`src/rtl/write_back_stage.sv`:
```
// Write-back pipeline stage: picks ALU or memory data, applies big-endian load
// extension, and registers the register-file write (data, index, enable).
module write_back_stage #(
    parameter int N         = 32,
    parameter int RF_ADDR_W = 5
) (
    input  logic                 clk,
    input  logic                 rst,
    input  logic [N-1:0]         data_from_memory,
    input  logic [N-1:0]         data_from_alu,
    input  logic [0:0]           select_wb,
    input  logic [2:0]           load_type,
    input  logic [1:0]           addr_lsb,
    input  logic [RF_ADDR_W-1:0] rd_in,
    input  logic                 rf_we_in,
    input  logic                 stall,
    input  logic                 flush,
    output logic [N-1:0]         data_to_rf,
    output logic [RF_ADDR_W-1:0] rd_out,
    output logic                 rf_we_out
);

    // Big-endian lanes: byte 0 is the most significant byte of the word.
    function automatic logic [31:0] extend_load(
        input logic [31:0] word,
        input logic [2:0]  ltype,
        input logic [1:0]  lsb
    );
        logic [7:0]  byte_v;
        logic [15:0] half_v;
        logic [31:0] res_v;
        case (lsb)
            2'd0:    byte_v = word[31:24];
            2'd1:    byte_v = word[23:16];
            2'd2:    byte_v = word[15:8];
            2'd3:    byte_v = word[7:0];
            default: byte_v = word[31:24];
        endcase
        half_v = lsb[1] ? word[15:0] : word[31:16];
        case (ltype)
            3'b001:  res_v = {{24{byte_v[7]}}, byte_v};
            3'b010:  res_v = {24'd0, byte_v};
            3'b011:  res_v = {{16{half_v[15]}}, half_v};
            3'b100:  res_v = {16'd0, half_v};
            default: res_v = word;
        endcase
        return res_v;
    endfunction

    logic [N-1:0] next_data_s;
    logic         next_we_s;
    logic         capture_s;

    // Next-state data/enable selection for the write-back register.
    always_comb begin
        next_data_s = data_from_alu;
        if (select_wb == 1'b1) begin
            next_data_s = extend_load(data_from_memory, load_type, addr_lsb);
        end else begin
            next_data_s = data_from_alu;
        end
        next_we_s = rf_we_in & ~flush & (rd_in != {RF_ADDR_W{1'b0}});
        capture_s = flush | ~stall;
    end

    // Output register: reset beats flush, flush beats stall.
    always_ff @(posedge clk) begin
        if (rst) begin
            data_to_rf <= {N{1'b0}};
            rd_out     <= {RF_ADDR_W{1'b0}};
            rf_we_out  <= 1'b0;
        end else if (capture_s) begin
            data_to_rf <= next_data_s;
            rd_out     <= rd_in;
            rf_we_out  <= next_we_s;
        end else begin
            data_to_rf <= data_to_rf;
            rd_out     <= rd_out;
            rf_we_out  <= rf_we_out;
        end
    end

endmodule

```
`config.mk`:
```
export PLATFORM = asap7
export DESIGN_NAME = write_back_stage
export DESIGN_NICKNAME = d
export VERILOG_FILES = /design/src/rtl/write_back_stage.sv
export SDC_FILE = /design/constraint.sdc
export NUM_CORES = 1
export LEC_CHECK = 0
export ABC_AREA = 1
export CAP_MARGIN = 20
export CORE_ASPECT_RATIO = 0.7
export CORE_MARGIN = 2
export CORE_UTILIZATION = 64
export CORNER = TC
export CTS_CLUSTER_DIAMETER = 8
export DETAILED_ROUTE_END_ITERATION = 16
export DONT_BUFFER_PORTS = 1
export MAX_ROUTING_LAYER = M5
export PLACE_DENSITY = 0.81
export SLEW_MARGIN = 20
export SYNTH_ARGS = -nofsm -noshare
export SYNTH_HDL_FRONTEND = slang
export SYNTH_SLANG_ARGS = --single-unit
```
`constraint.sdc`:
```
# times in ps, capacitances in fF
create_clock -name clk -period 310 [get_ports clk]
set_clock_uncertainty 15 [all_clocks]
set_input_delay 46.5 -clock clk [delete_from_list [all_inputs] [get_ports clk]]
set_output_delay 46.5 -clock clk [all_outputs]
set_load 0.5 [all_outputs]
```
Word-level counts from Yosys, hierarchy flattened
Index checks and enable logic that the tools add are counted.
{"block": "classes", "n_reduce_logical": 2, "mux": 4, "n_bitwise": 5, "eq_ne": 7}
{"op": "one-hot mux 32 bit (4 select lines)", "n": 1}
{"op": "two-way mux 32 bit", "n": 1}
{"op": "one-hot mux 8 bit (4 select lines)", "n": 1}
{"op": "two-way mux 16 bit", "n": 1}
{"op": "equality test 3 x 2 -> 1 bit (second input constant)", "n": 2}
{"op": "nonzero test 5 bit", "n": 1}
{"op": "equality test 2 bit (second input constant)", "n": 2}
{"op": "equality test 3 x 1 -> 1 bit (second input constant)", "n": 1}
{"op": "equality test 3 bit (second input constant)", "n": 1}
{"op": "bitwise AND 1 bit", "n": 2}
{"op": "equality test 2 x 1 -> 1 bit (second input constant)", "n": 1}
{"op": "logical NOT 2 bit", "n": 1}
{"op": "NOT 1 bit", "n": 2}
{"op": "bitwise OR 1 bit", "n": 1}
{"block": "totals", "out_inout_bits": 38, "register_bits": 38, "input_bits": 80, "elab_cells": 21}

Depth between registers and ports, before layout
Gate-level depths: netlist (run 1).
{"block": "depth", "ltp_word": 4, "mapped_depth": 9, "ltp_nobuf": 8}

Least setup slack after synthesis (run 1)
No wires, ideal clock.
{"block": "synth_timing", "path_type": "input port to flip-flop", "startpoint": "input addr_lsb[1]", "endpoint": "register data_to_rf[31]", "setup_ps": 21.1, "arrival_ps": 230.5, "required_time_ps": 273.9, "path_slack_ps": 43.4, "path_buffers": 2, "path_stages": 9, "cell_sequence": "BUFx6f INVx4 NAND2x1 AOI21x1 AOI21x1 OAI21x1 BUFx6f OAI21x1 AOI21x1"}
{"block": "synth_between", "elab_chain_len": 4, "word_cells_on_any_way": 8, "cone_classes": "eq/ne (3); mux (4); reduce/logical (1)"}
{"element": "start, declared", "line": "13", "rtl": "input logic [1:0] addr_lsb,"}
{"element": "equality test 2 bit (tied with other cells)", "line": "32", "rtl": "case (lsb)"}
{"element": "one-hot mux 8 bit (4 select lines)", "line": "32"}
{"element": "one-hot mux 32 bit (4 select lines) (*)", "line": "40", "rtl": "case (ltype)"}
{"element": "two-way mux 32 bit (*)", "line": "57", "rtl": "if (select_wb == 1'b1) begin"}
{"element": "end signal, assigned", "line": "69", "rtl": "data_to_rf <= {N{1'b0}};"}
{"element": "end signal, assigned", "line": "73", "rtl": "data_to_rf <= next_data_s;"}
{"element": "end signal, assigned", "line": "77", "rtl": "data_to_rf <= data_to_rf;"}
{"element": "end, declared", "line": "18", "rtl": "output logic [N-1:0] data_to_rf,"}
Mark *: on every way between the ends. The rest lies on a longest branch, timed or not.
A chain may end at the register's enable or synchronous reset.

Worst setup path after layout (run 1)
{"block": "layout_timing", "startpoint": "input load_type[2]", "endpoint": "register data_to_rf[6]"}
{"block": "layout_between", "elab_chain_len": 3, "word_cells_on_any_way": 6, "cone_classes": "eq/ne (4); mux (2)"}
{"element": "start, declared", "line": "12", "rtl": "input logic [2:0] load_type,"}
{"element": "equality test 3 bit (tied with other cells)", "line": "40"}
{"element": "one-hot mux 32 bit (4 select lines) (*)", "line": "40"}
{"element": "two-way mux 32 bit (*)", "line": "57"}
Marks and branches as above.

==> results of run 1 <==
==> placed cells by master (no fill, tap or decap), types with 2 or more instances in the layout <==
cell	instances
BUFx6f	2
NAND2x2	3
NOR2x2	2
INVx3	2
AO21x1	32
NOR2x1	4
DFFHQNx1	38
NAND2x1	42
BUFx2	90
INVx1	74
OR2x2	18
OAI21x1	76
AND3x1	2
OR2x4	6
AOI21x1	56
BUFx3	4
OA21x2	19
==> cells by family after synthesis <==
group	after synthesis	synth area share [%]
buffers and inverters	105	14.0
AOI/OAI and AO/OA	183	44.1
DFF	38	24.3
and+or+nand+nor	82	17.6
==> timing repair <==
action                                 in CTS  in global routing
setup buffers                               0                  0
endpoints found under the hold margin      37                  1
hold buffers                               84                  1
==> synth_stat cells (all sizes together) <==
| cell | count |
|---|---|
| INV | 78 |
| OAI21 | 76 |
| AOI21 | 56 |
| NAND2 | 45 |
| DFFHQN | 38 |
| AO21 | 32 |
| BUF | 27 |
| OR2 | 24 |
| OA21 | 19 |
| NOR2 | 6 |
| AND3 | 2 |
| NOR3 | 2 |
| AND2 | 1 |
| NAND3 | 1 |
| OR4 | 1 |
==> power by group through the flow <==
stage,combinational (mW),sequential (mW),clock [mW]
final,0.137,0.165,0.0732
after global routing,0.144,0.165,0.0769
after CTS,0.136,0.165,0.0730
after detailed placement,0.108,0.171,0
after global placement,0.107,0.170,0
after floorplan,0.114,0.170,0
==> metal layers <==
layer,up-vias,global-route usage (%),routed length [um]
M3,300,16.1,499
M6,0,-,0
M1,1448,-,-
M4,82,4.87,184
M7,-,-,0
M5,0,5.25,124
M2,1896,20.7,418
==> area by class of cell <==
type | instances | area [um^2] | share of cell area [%]
Clock inverter | 1 | 0.0729 | 0.141
Multi-Input combinational cell | 265 | 28.1 | 54.5
Clock buffer | 6 | 0.481 | 0.932
Tap cell | 50 | 1.46 | 2.82
Inverter | 78 | 3.57 | 6.92
Timing Repair Buffer | 91 | 6.84 | 13.2
Sequential cell | 38 | 11.1 | 21.5
==> through the flow <==
stage / total power, mW / instances / instance area, um^2
2_1_floorplan: 0.284 / 408 / 45.6
3_3_place_gp: 0.277 / 437 / 44.9
3_5_place_dp: 0.279 / 437 / 44.9
4_1_cts: 0.374 / 528 / 51.6
5_1_grt: 0.386 / 529 / 51.6
6_report: 0.375 / 529 / 51.6
==> worst max-delay path by stage <==
stage          cells past startpoint         start                     endpoint  slack, ps
6_report                          10  load_type[2]   data_to_rf[6]$_SDFFE_PP0P_         61
5_1_grt                           10  load_type[2]   data_to_rf[6]$_SDFFE_PP0P_         57
4_1_cts                           10  load_type[2]   data_to_rf[6]$_SDFFE_PP0P_         69
3_5_place_dp                       8  load_type[2]  data_to_rf[30]$_SDFFE_PP0P_         42
3_3_place_gp                       8  load_type[2]  data_to_rf[28]$_SDFFE_PP0P_         45
2_1_floorplan                      9   addr_lsb[1]  data_to_rf[31]$_SDFFE_PP0P_         43
==> sequential cells by signal, indices dropped and copies added (netlist names) <==
name / cells
data_to_rf: 32
rd_out: 5
rf_we_out: 1
==> worst register-to-register path, stage by stage (launching register included) <==
cell and delay [ps]:
DFFHQNx1 65, AO21x1 29, AOI21x1 14, BUFx2 20
==> results.py, run 1 <==
metrics = {
    "floorplan": {
        "start_util_pct": 67.6,
        "core_area_um2": 67.4,
        "die_x_um": 14.1,
        "ios": 118,
        "die_area_um2": 156,
        "die_h_um": 11.1,
        "fp-row-count": 25,
    },
    "setup_path": {
        "worstRegToRegCells": 3,
        "cp_cell_sequence": "INVx6, NAND2x2, NOR2x1, NOR2x1, NAND2x2, OAI21x1, OAI21x1, BUFx2, AOI21x1, BUFx2",
        "critical_path.top_delay_family": "simple AND/OR/NAND/NOR gates",
        "cp_num_buf_inv": 3,
        "critPathLaunchType": "primary input",
        "reg2reg_from": "data_to_rf[6]$_SDFFE_PP0P_",
        "reg2reg_to": "data_to_rf[6]$_SDFFE_PP0P_",
        "max_stage_delay_ps": 77,
        "cp_data_arrival_time_ps": 287,
        "cp_max_fo": 31,
        "worst-r2r-setup-slack_ps": 162,
        "cp-end-kind": "flop",
        "worstSetupPathType": "primary input to flop",
        "cp_slowest_cell": "NAND2x2",
        "required_ps": 348,
    },
    "clock_network": {
        "cts_sinks": 38,
        "path_clk_slew_ps": 37,
        "tritoncts": "done",
        "cts_resized": 0,
        "cts_buffers": 5,
        "ctsHtreeMaxLevel": 2,
        "clock_path_buffers": 2,
        "clk_latency_ps": 53,
        "cts_root_buffer": "BUFx2",
    },
    "timing": {
        "min_period_ps": 249,
        "grt_setup_unrepaired": "no",
        "hold_viol": 0,
        "worstMarginPinSlew_ps": 183,
        "finalSetupViolCount": 0,
        "period_share_pct": 80.4,
        "whs_ps": 0.164,
        "tns_ps": 0,
        "timing_max_transition_violations_final": 0,
        "slew_headroom_pct": 42.9,
        "fin_ws_ps": 60.7,
        "max_freq_mhz": 4010,
    },
    "yosys": {
        "synth_cells": 408,
        "synth_area_per_cell_um2": 0.112,
        "ys_top_cells_by_area": "DFFHQNx1 (24%), OAI21x1 (19%), AOI21x1 (14%)",
        "syn_area_um2": 45.6,
        "ys_seq_area_share_pct": 24.3,
        "yosys_register_bits": 38,
        "synth_cell_types": 25,
        "synth_top_area_cell": "DFFHQNx1",
        "yosysTopAreaCellShare_pct": 24.3,
        "yosysWarnings": 1,
        "syn_nets": 488,
    },
    "cells_and_area": {
        "final_core_util_pct": 76.6,
        "diodes": 0,
        "fillCellCount": 384,
        "drive_above_1_share_pct": 31.7,
        "final_nets": 559,
        "synthToLayoutAreaGrowth_pct": 13.2,
    },
    "detailed_routing": {
        "routed-via-count": 3726,
        "drt-initial-drc-count": 73,
        "drtPass1Iterations": 4,
        "route.detailed.drc": 0,
        "routed_wl_um": 1230,
        "wl_per_cell_um": 2.32,
        "vias_per_cell": 7.04,
        "ant_nets": 0,
    },
    "hold_path": {
        "timing.hold.worst.start": "data_from_memory[16]",
        "hp-class": "primary input to flop",
        "hold_depth": 4,
        "holdPathEnd": "data_to_rf[16]$_SDFFE_PP0P_",
    },
    "pwr": {
        "pwr_density_cell_nw_per_um2": 7260,
        "vdd_drop_max_v": 0.00250,
        "sw_frac_of_total_pct": 35.0,
        "combPwrFrac_pct": 36.5,
        "clkPwrFrac_pct": 19.5,
        "intPower_mw": 0.243,
        "p_sw_mw": 0.131,
        "power_frac_seq_pct": 44.0,
        "p_leak_nw": 40.1,
    },
    "run_status": {
        "status": "completed",
    },
    "place": {
        "place_ws_ps": 42.3,
        "gp_congestion": 0.669,
        "io_buffer_count": 0,
        "dp.final_hpwl_um": 898,
    },
    "grt": {
        "grt_pass1_vias": 3627,
        "grt_max_degree": 46,
        "grt_pass1_wl_um": 1880,
        "grt-ovfl-total": 0,
        "grt_use_total_pct": 12.3,
    },
    "flow_run": {
        "max-cap-violations": 0,
    },
}
No activity file was read; power rests on OpenSTA's default activity.
==> run 2, diff against run 1 <==
- ABC_AREA: 1 -> 0
- CORE_UTILIZATION: 64 -> 63
- PLACE_DENSITY: 0.81 -> 0.8
- clock period: 310 -> 240 ps (I/O delays scaled with it)
==> run 2 against run 1 <==
  * Clock power grew 68%
  * Core utilization grew 5.6 points
  * Register-to-register slack lost 100 ps
  * Sequential share of layout area grew 4.8 points
  * Critical endpoint is now data_to_rf[26]$_SDFFE_PP0P_
  * Synthesized area shrank 26%
  * Power grew 23%
  * First-iteration DRC count grew 100%
  * Largest power group unchanged
  * Combinational power shrank 7%
==> results.py, run 2 <==
metrics = {
    "place": {
        "dp_cells": 308,
        "dp.final_hpwl_um": 732,
        "io_buffer_count": 0,
        "gp_congestion": 0.633,
    },
    "grt": {
        "grt_pass1_vias": 2971,
        "grt-ovfl-total": 0,
        "grt_use_total_pct": 12.4,
        "grt_pass1_wl_um": 1530,
        "grt_max_degree": 34,
    },
    "cells_and_area": {
        "reg.largest.list": "data_to_rf: 32 flops, rd_out: 5 flops, rf_we_out: 1 flops",
        "final_nets": 453,
        "diodes": 0,
        "stdcell_count": 418,
        "regMostFlops": "data_to_rf",
        "synthToLayoutAreaGrowth_pct": 25.2,
        "drive_above_1_share_pct": 49.2,
        "final_common_cell": "BUFx2",
        "largest_reg_flops": 32,
        "most-common-layout-cells": "BUFx2 (107), INVx1 (46), DFFHQNx1 (38)",
    },
    "pwr": {
        "combPwrFrac_pct": 27.7,
        "intPower_mw": 0.336,
        "vdd_drop_max_v": 0.00478,
        "clkPwrFrac_pct": 26.8,
        "pwr_density_cell_nw_per_um2": 10900,
        "p_leak_nw": 34.0,
        "sw_frac_of_total_pct": 26.9,
        "power_frac_seq_pct": 45.5,
        "p_sw_mw": 0.124,
    },
    "hold_path": {
        "hp-class": "primary input to flop",
    },
    "timing": {
        "tns_ps": 0,
        "period_share_pct": 78.4,
        "hold_viol": 0,
        "slew_headroom_pct": 77.5,
        "max_freq_mhz": 5310,
        "timing_max_transition_violations_final": 0,
        "worstMarginPinSlew_ps": 71.9,
        "finalSetupViolCount": 0,
        "min_period_ps": 188,
        "grt_setup_unrepaired": "no",
    },
    "yosys": {
        "ys_top_cells_by_area": "DFFHQNx1 (33%), AO221x1 (13%), AO32x1 (11%)",
        "yosys.cell_count.top_type": "INVx1",
        "syn_area_um2": 33.7,
        "ys_seq_area_share_pct": 32.9,
        "ys.flop_type": "DFFHQNx1",
        "async_flop_share_pct": 0,
        "synth_common_cells": "INVx1 (46), DFFHQNx1 (38), OR2x2 (33)",
        "synth_area_per_cell_um2": 0.121,
        "synth_cell_types": 24,
        "yosysWarnings": 1,
        "syn_nets": 359,
        "synth_cells": 279,
        "synth_top_area_cell": "DFFHQNx1",
        "yosysTopAreaCellShare_pct": 32.9,
        "yosys_register_bits": 38,
    },
    "detailed_routing": {
        "drtPass1Iterations": 5,
        "wl_per_cell_um": 2.50,
        "dr_wl_m3_um": 421,
        "routed-wl-m4_um": 179,
        "routed_wl_um": 1050,
        "drt-initial-drc-count": 149,
        "ant_nets": 0,
        "vias_per_cell": 7.66,
        "route.detailed.drc": 0,
        "highest_layer": "M5",
        "drt-m2-wl_um": 300,
        "routed-via-count": 3201,
    },
    "floorplan": {
        "die_x_um": 12.7,
        "start_util_pct": 65.7,
        "ios": 118,
        "fp-row-count": 22,
        "die_area_um2": 129,
        "core_area_um2": 51.3,
        "die_h_um": 10.1,
    },
    "clock_network": {
        "cts_buffers": 5,
        "post-cts-setup-buffer-count": 0,
        "cts_sinks": 38,
        "clock_path_buffers": 2,
        "clk_latency_ps": 56,
        "path_clk_slew_ps": 39,
        "tritoncts": "done",
        "ctsHtreeMaxLevel": 2,
        "cts_root_buffer": "BUFx2",
    },
    "flow_run": {
        "max-cap-violations": 0,
    },
    "setup_path": {
        "required_ps": 279,
        "cp-end-kind": "flop",
        "cp_data_arrival_time_ps": 227,
        "critPathLaunchType": "primary input",
        "cp_cell_sequence": "INVx1, XNOR2x2, BUFx3, AO221x1, AO32x1, BUFx2",
        "cp_max_fo": 20,
        "cp_num_buf_inv": 3,
        "cp_slowest_cell": "XNOR2x2",
        "max_stage_delay_ps": 58,
        "worstSetupPathType": "primary input to flop",
        "critical_path.top_delay_family": "buffers and inverters",
    },
    "run_status": {
        "status": "completed",
    },
}
run 2: logic make-up (layout without fill, tap and decap cells):
logic type	count (synthesis)	count (layout)	share of synthesized area (%)
AO/OA/AOI/OAI	98	98	35.6
AND/OR/NAND/NOR	72	72	18.9
buffers and inverters	68	163	11.3
flip-flops	38	38	32.9
XOR/XNOR	2	2	0.952
adder cells (fa/ha/maj)	1	1	0.389
run 2: timing repair:
item | 4_1_cts | 5_1_grt
hold buffers | 101 | 1
endpoints found under the hold margin | 38 | 1
resized for setup | 0 | 0
run 2: through the flow:
stage | hold slack [ps] | cell area [um^2] | util (%) | power [mW] | setup WS [ps]
5_1_grt | 3.39 | 42.2 | 82.2 | 0.472 | 51.2
3_3_place_gp | 30.0 | 33.9 | 66.1 | 0.310 | 13.7
3_5_place_dp | 29.7 | 33.9 | 66.1 | 0.311 | 12.6
4_1_cts | -3.23 | 42.1 | 82.1 | 0.458 | 55.5
6_report | 5.31 | 42.2 | 82.2 | 0.460 | 51.7
2_1_floorplan | 28.1 | 33.8 | - | 0.308 | 2.54
run 2: power by group through the flow:
stage | Clock, mW | Combinational, mW | Sequential, mW
after floorplan | 0 | 0.0911 | 0.217
after global routing | 0.129 | 0.133 | 0.210
after global placement | 0 | 0.0931 | 0.217
after detailed placement | 0 | 0.0938 | 0.217
final | 0.123 | 0.127 | 0.209
after CTS | 0.123 | 0.125 | 0.209
run 2: final timing paths:
check | from | cells past startpoint | to | slack (ps)
setup reg to reg | rf_we_out$_SDFFE_PP0P_ | 6 | rf_we_out$_SDFFE_PP0P_ | 62
hold / removal | data_from_memory[13] | 3 | data_to_rf[13]$_SDFFE_PP0P_ | 5
setup / recovery | load_type[2] | 6 | data_to_rf[26]$_SDFFE_PP0P_ | 52
hold reg to reg | data_to_rf[1]$_SDFFE_PP0P_ | 2 | data_to_rf[1]$_SDFFE_PP0P_ | 49
run 2: metal layers:
metal  vias to the layer above  GRT usage (%)
M7                           -              -
M6                           0              -
M5                           0           7.14
M4                          80           5.66
M3                         321           16.3
M2                        1586           18.3
M1                        1214              -
run 2: worst reg2reg max path, stage by stage, from the launching register on:
cell,delay [ps]
DFFHQNx1,55
INVx1,17
AOI21x1,13
OR3x1,29
BUFx2,19
INVx1,7
BUFx2,17
run 2: final cells by class:
cell class	count	area, um^2
Clock buffer	7	0.773
Clock inverter	1	0.0729
Fill cell	244	9.13
Sequential cell	38	11.1
Timing Repair Buffer	108	8.02
Multi-Input combinational cell	173	18.9
Inverter	47	2.08
Tap cell	44	1.28
==> run 3, diff against run 2 <==
- CORE_UTILIZATION: 63 -> 57
- PLACE_DENSITY: 0.8 -> 0.77
- clock period: 240 -> 170 ps (I/O delays scaled with it)
==> run 3 against run 2 <==
  * Register-to-register slack got worse by 62 ps
  * Sequential share of layout area decreased by 1.2 points
  * Setup slack got worse by 51 ps
  * Power increased by 34%
  * Global-route usage decreased by 0.35 points
  * Critical path depth decreased by 2
  * Final cell count increased by 5.0%
  * Clock power about the same
  * Combinational power increased by 54%
  * Sequential power increased by 42%
  * First-iteration DRC count decreased by 17%
  * Wire length increased by 6.4%
  * Largest cell class unchanged
  * Highest routed layer unchanged
==> results.py, run 3 (synthesis results as in run 2) <==
metrics = {
    "grt": {
        "grt_pass1_wl_um": 1630,
        "grt_use_total_pct": 12.0,
        "grt-ovfl-total": 0,
        "grt_pass1_vias": 3243,
        "grt_max_degree": 34,
    },
    "detailed_routing": {
        "ant_nets": 0,
        "dr_wl_m3_um": 479,
        "drtPass1Iterations": 6,
        "vias_per_cell": 7.76,
        "wl_per_cell_um": 2.53,
        "routed-wl-m4_um": 182,
        "drt-m2-wl_um": 322,
        "routed_wl_um": 1110,
        "routed-via-count": 3408,
        "route.detailed.drc": 0,
        "drt-initial-drc-count": 124,
        "highest_layer": "M5",
    },
    "timing": {
        "fin_ws_ps": 0.341,
        "finalSetupViolCount": 0,
        "worstMarginPinSlew_ps": 62.3,
        "timing_max_transition_violations_final": 0,
        "slew_headroom_pct": 80.5,
        "hold_viol": 0,
        "max_freq_mhz": 5890,
        "period_share_pct": 99.8,
        "grt_setup_unrepaired": "yes",
        "min_period_ps": 170,
    },
    "pwr": {
        "power_frac_seq_pct": 48.0,
        "intPower_mw": 0.446,
        "p_sw_mw": 0.171,
        "vdd_drop_max_v": 0.00809,
        "combPwrFrac_pct": 31.6,
        "power_mw": 0.617,
        "pwr_density_cell_nw_per_um2": 13900,
        "sw_frac_of_total_pct": 27.8,
        "clkPwrFrac_pct": 20.4,
        "p_leak_nw": 36.3,
    },
    "floorplan": {
        "core_area_um2": 56.7,
        "die_x_um": 13.2,
        "die_area_um2": 138,
        "fp-row-count": 23,
        "start_util_pct": 59.5,
        "ios": 118,
        "die_h_um": 10.4,
    },
    "cells_and_area": {
        "reg.largest.list": "data_to_rf: 32 flops, rd_out: 5 flops, rf_we_out: 1 flops",
        "regMostFlops": "data_to_rf",
        "synthToLayoutAreaGrowth_pct": 31.4,
        "most-common-layout-cells": "BUFx2 (117), INVx1 (43), DFFHQNx1 (38)",
        "final_common_cell": "BUFx2",
        "stdcell_count": 439,
        "largest_reg_flops": 32,
        "final_nets": 474,
        "drive_above_1_share_pct": 52.7,
        "diodes": 0,
        "fillCellCount": 277,
        "final_core_util_pct": 78.1,
    },
    "setup_path": {
        "cp_max_fo": 2,
        "cp_data_arrival_time_ps": 211,
        "critPathLaunchType": "flop",
        "required_ps": 211,
        "cp_num_buf_inv": 2,
        "critical_path.top_delay_family": "flip-flops",
        "max_stage_delay_ps": 57,
        "cp_cell_sequence": "INVx1, OR3x1, OA211x2, BUFx2",
        "worstSetupPathType": "flop to flop",
        "cp_slowest_cell": "DFFHQNx1",
        "cp-end-kind": "flop",
    },
    "clock_network": {
        "post-cts-setup-buffer-count": 0,
        "clock_path_buffers": 2,
        "tritoncts": "done",
        "cts_buffers": 5,
        "cts_sinks": 38,
        "clk_latency_ps": 52,
        "ctsHtreeMaxLevel": 2,
        "cts_root_buffer": "BUFx2",
        "path_clk_slew_ps": 36,
    },
    "place": {
        "dp.final_hpwl_um": 755,
        "gp_congestion": 0.613,
        "place_ws_ps": -43.5,
        "dp_cells": 321,
        "io_buffer_count": 0,
    },
    "hold_path": {
        "hp-class": "primary input to flop",
    },
    "run_status": {
        "status": "completed",
    },
    "flow_run": {
        "max-cap-violations": 0,
    },
}
[run 3: through the flow]
step           cell area [um^2]  TNS [ps]  hold WS (ps)
2_1_floorplan              34.5     -1235          17.6
3_3_place_gp               35.6     -1121          18.6
3_5_place_dp               35.6     -1171          18.9
4_1_cts                    43.4         0         -17.0
5_1_grt                    44.3     -19.1        0.0238
6_report                   44.3         0         0.819
[run 3: routing by layer]
layer	vias to the layer above	track usage, %
M7	-	-
M6	0	-
M5	0	6.57
M4	90	4.92
M3	341	16.9
M2	1723	17.5
M1	1254	-
[run 3: tightest hold or removal path: cells and delay by family]
family / cells / cell delay, ps
buffers and inverters: 1 / 15
AO/OA/AOI/OAI: 2 / 48
[run 3: layout make-up]
| type | count | area [um^2] | share of cell area [%] |
|---|---|---|---|
| well taps | 46 | 1.34 | 3.03 |
| inverters | 47 | 2.13 | 4.81 |
| clock buffers | 6 | 0.481 | 1.09 |
| flip-flops and latches | 38 | 11.1 | 25.0 |
| multi-input cells | 173 | 19.0 | 42.9 |
| repair buffers | 129 | 10.2 | 23.1 |
[run 3: power by group through the flow]
stage | Combinational (mW) | Sequential, mW | Clock (mW)
2_1_floorplan | 0.135 | 0.306 | 0
3_3_place_gp | 0.145 | 0.306 | 0
3_5_place_dp | 0.146 | 0.306 | 0
4_1_cts | 0.188 | 0.295 | 0.124
5_1_grt | 0.204 | 0.297 | 0.132
6_report | 0.195 | 0.296 | 0.126
[run 3: path summary, 6_finish.rpt]
kind / startpoint / cells past startpoint / to / slack [ps]
max: rd_out[4]$_SDFFE_PP0P_ / 4 / rd_out[4]$_SDFFE_PP0P_ / 0.3
min: data_from_memory[21] / 3 / data_to_rf[21]$_SDFFE_PP0P_ / 0.8
max reg2reg: rd_out[4]$_SDFFE_PP0P_ / 4 / rd_out[4]$_SDFFE_PP0P_ / 0.3
min reg2reg: data_to_rf[1]$_SDFFE_PP0P_ / 2 / data_to_rf[1]$_SDFFE_PP0P_ / 49
[run 3: repair_timing]
item                                   in CTS  in global routing
gates resized for setup                     0                  2
setup endpoints to repair                   0                  7
endpoints found under the hold margin      38                  9
hold buffers                              101                 11
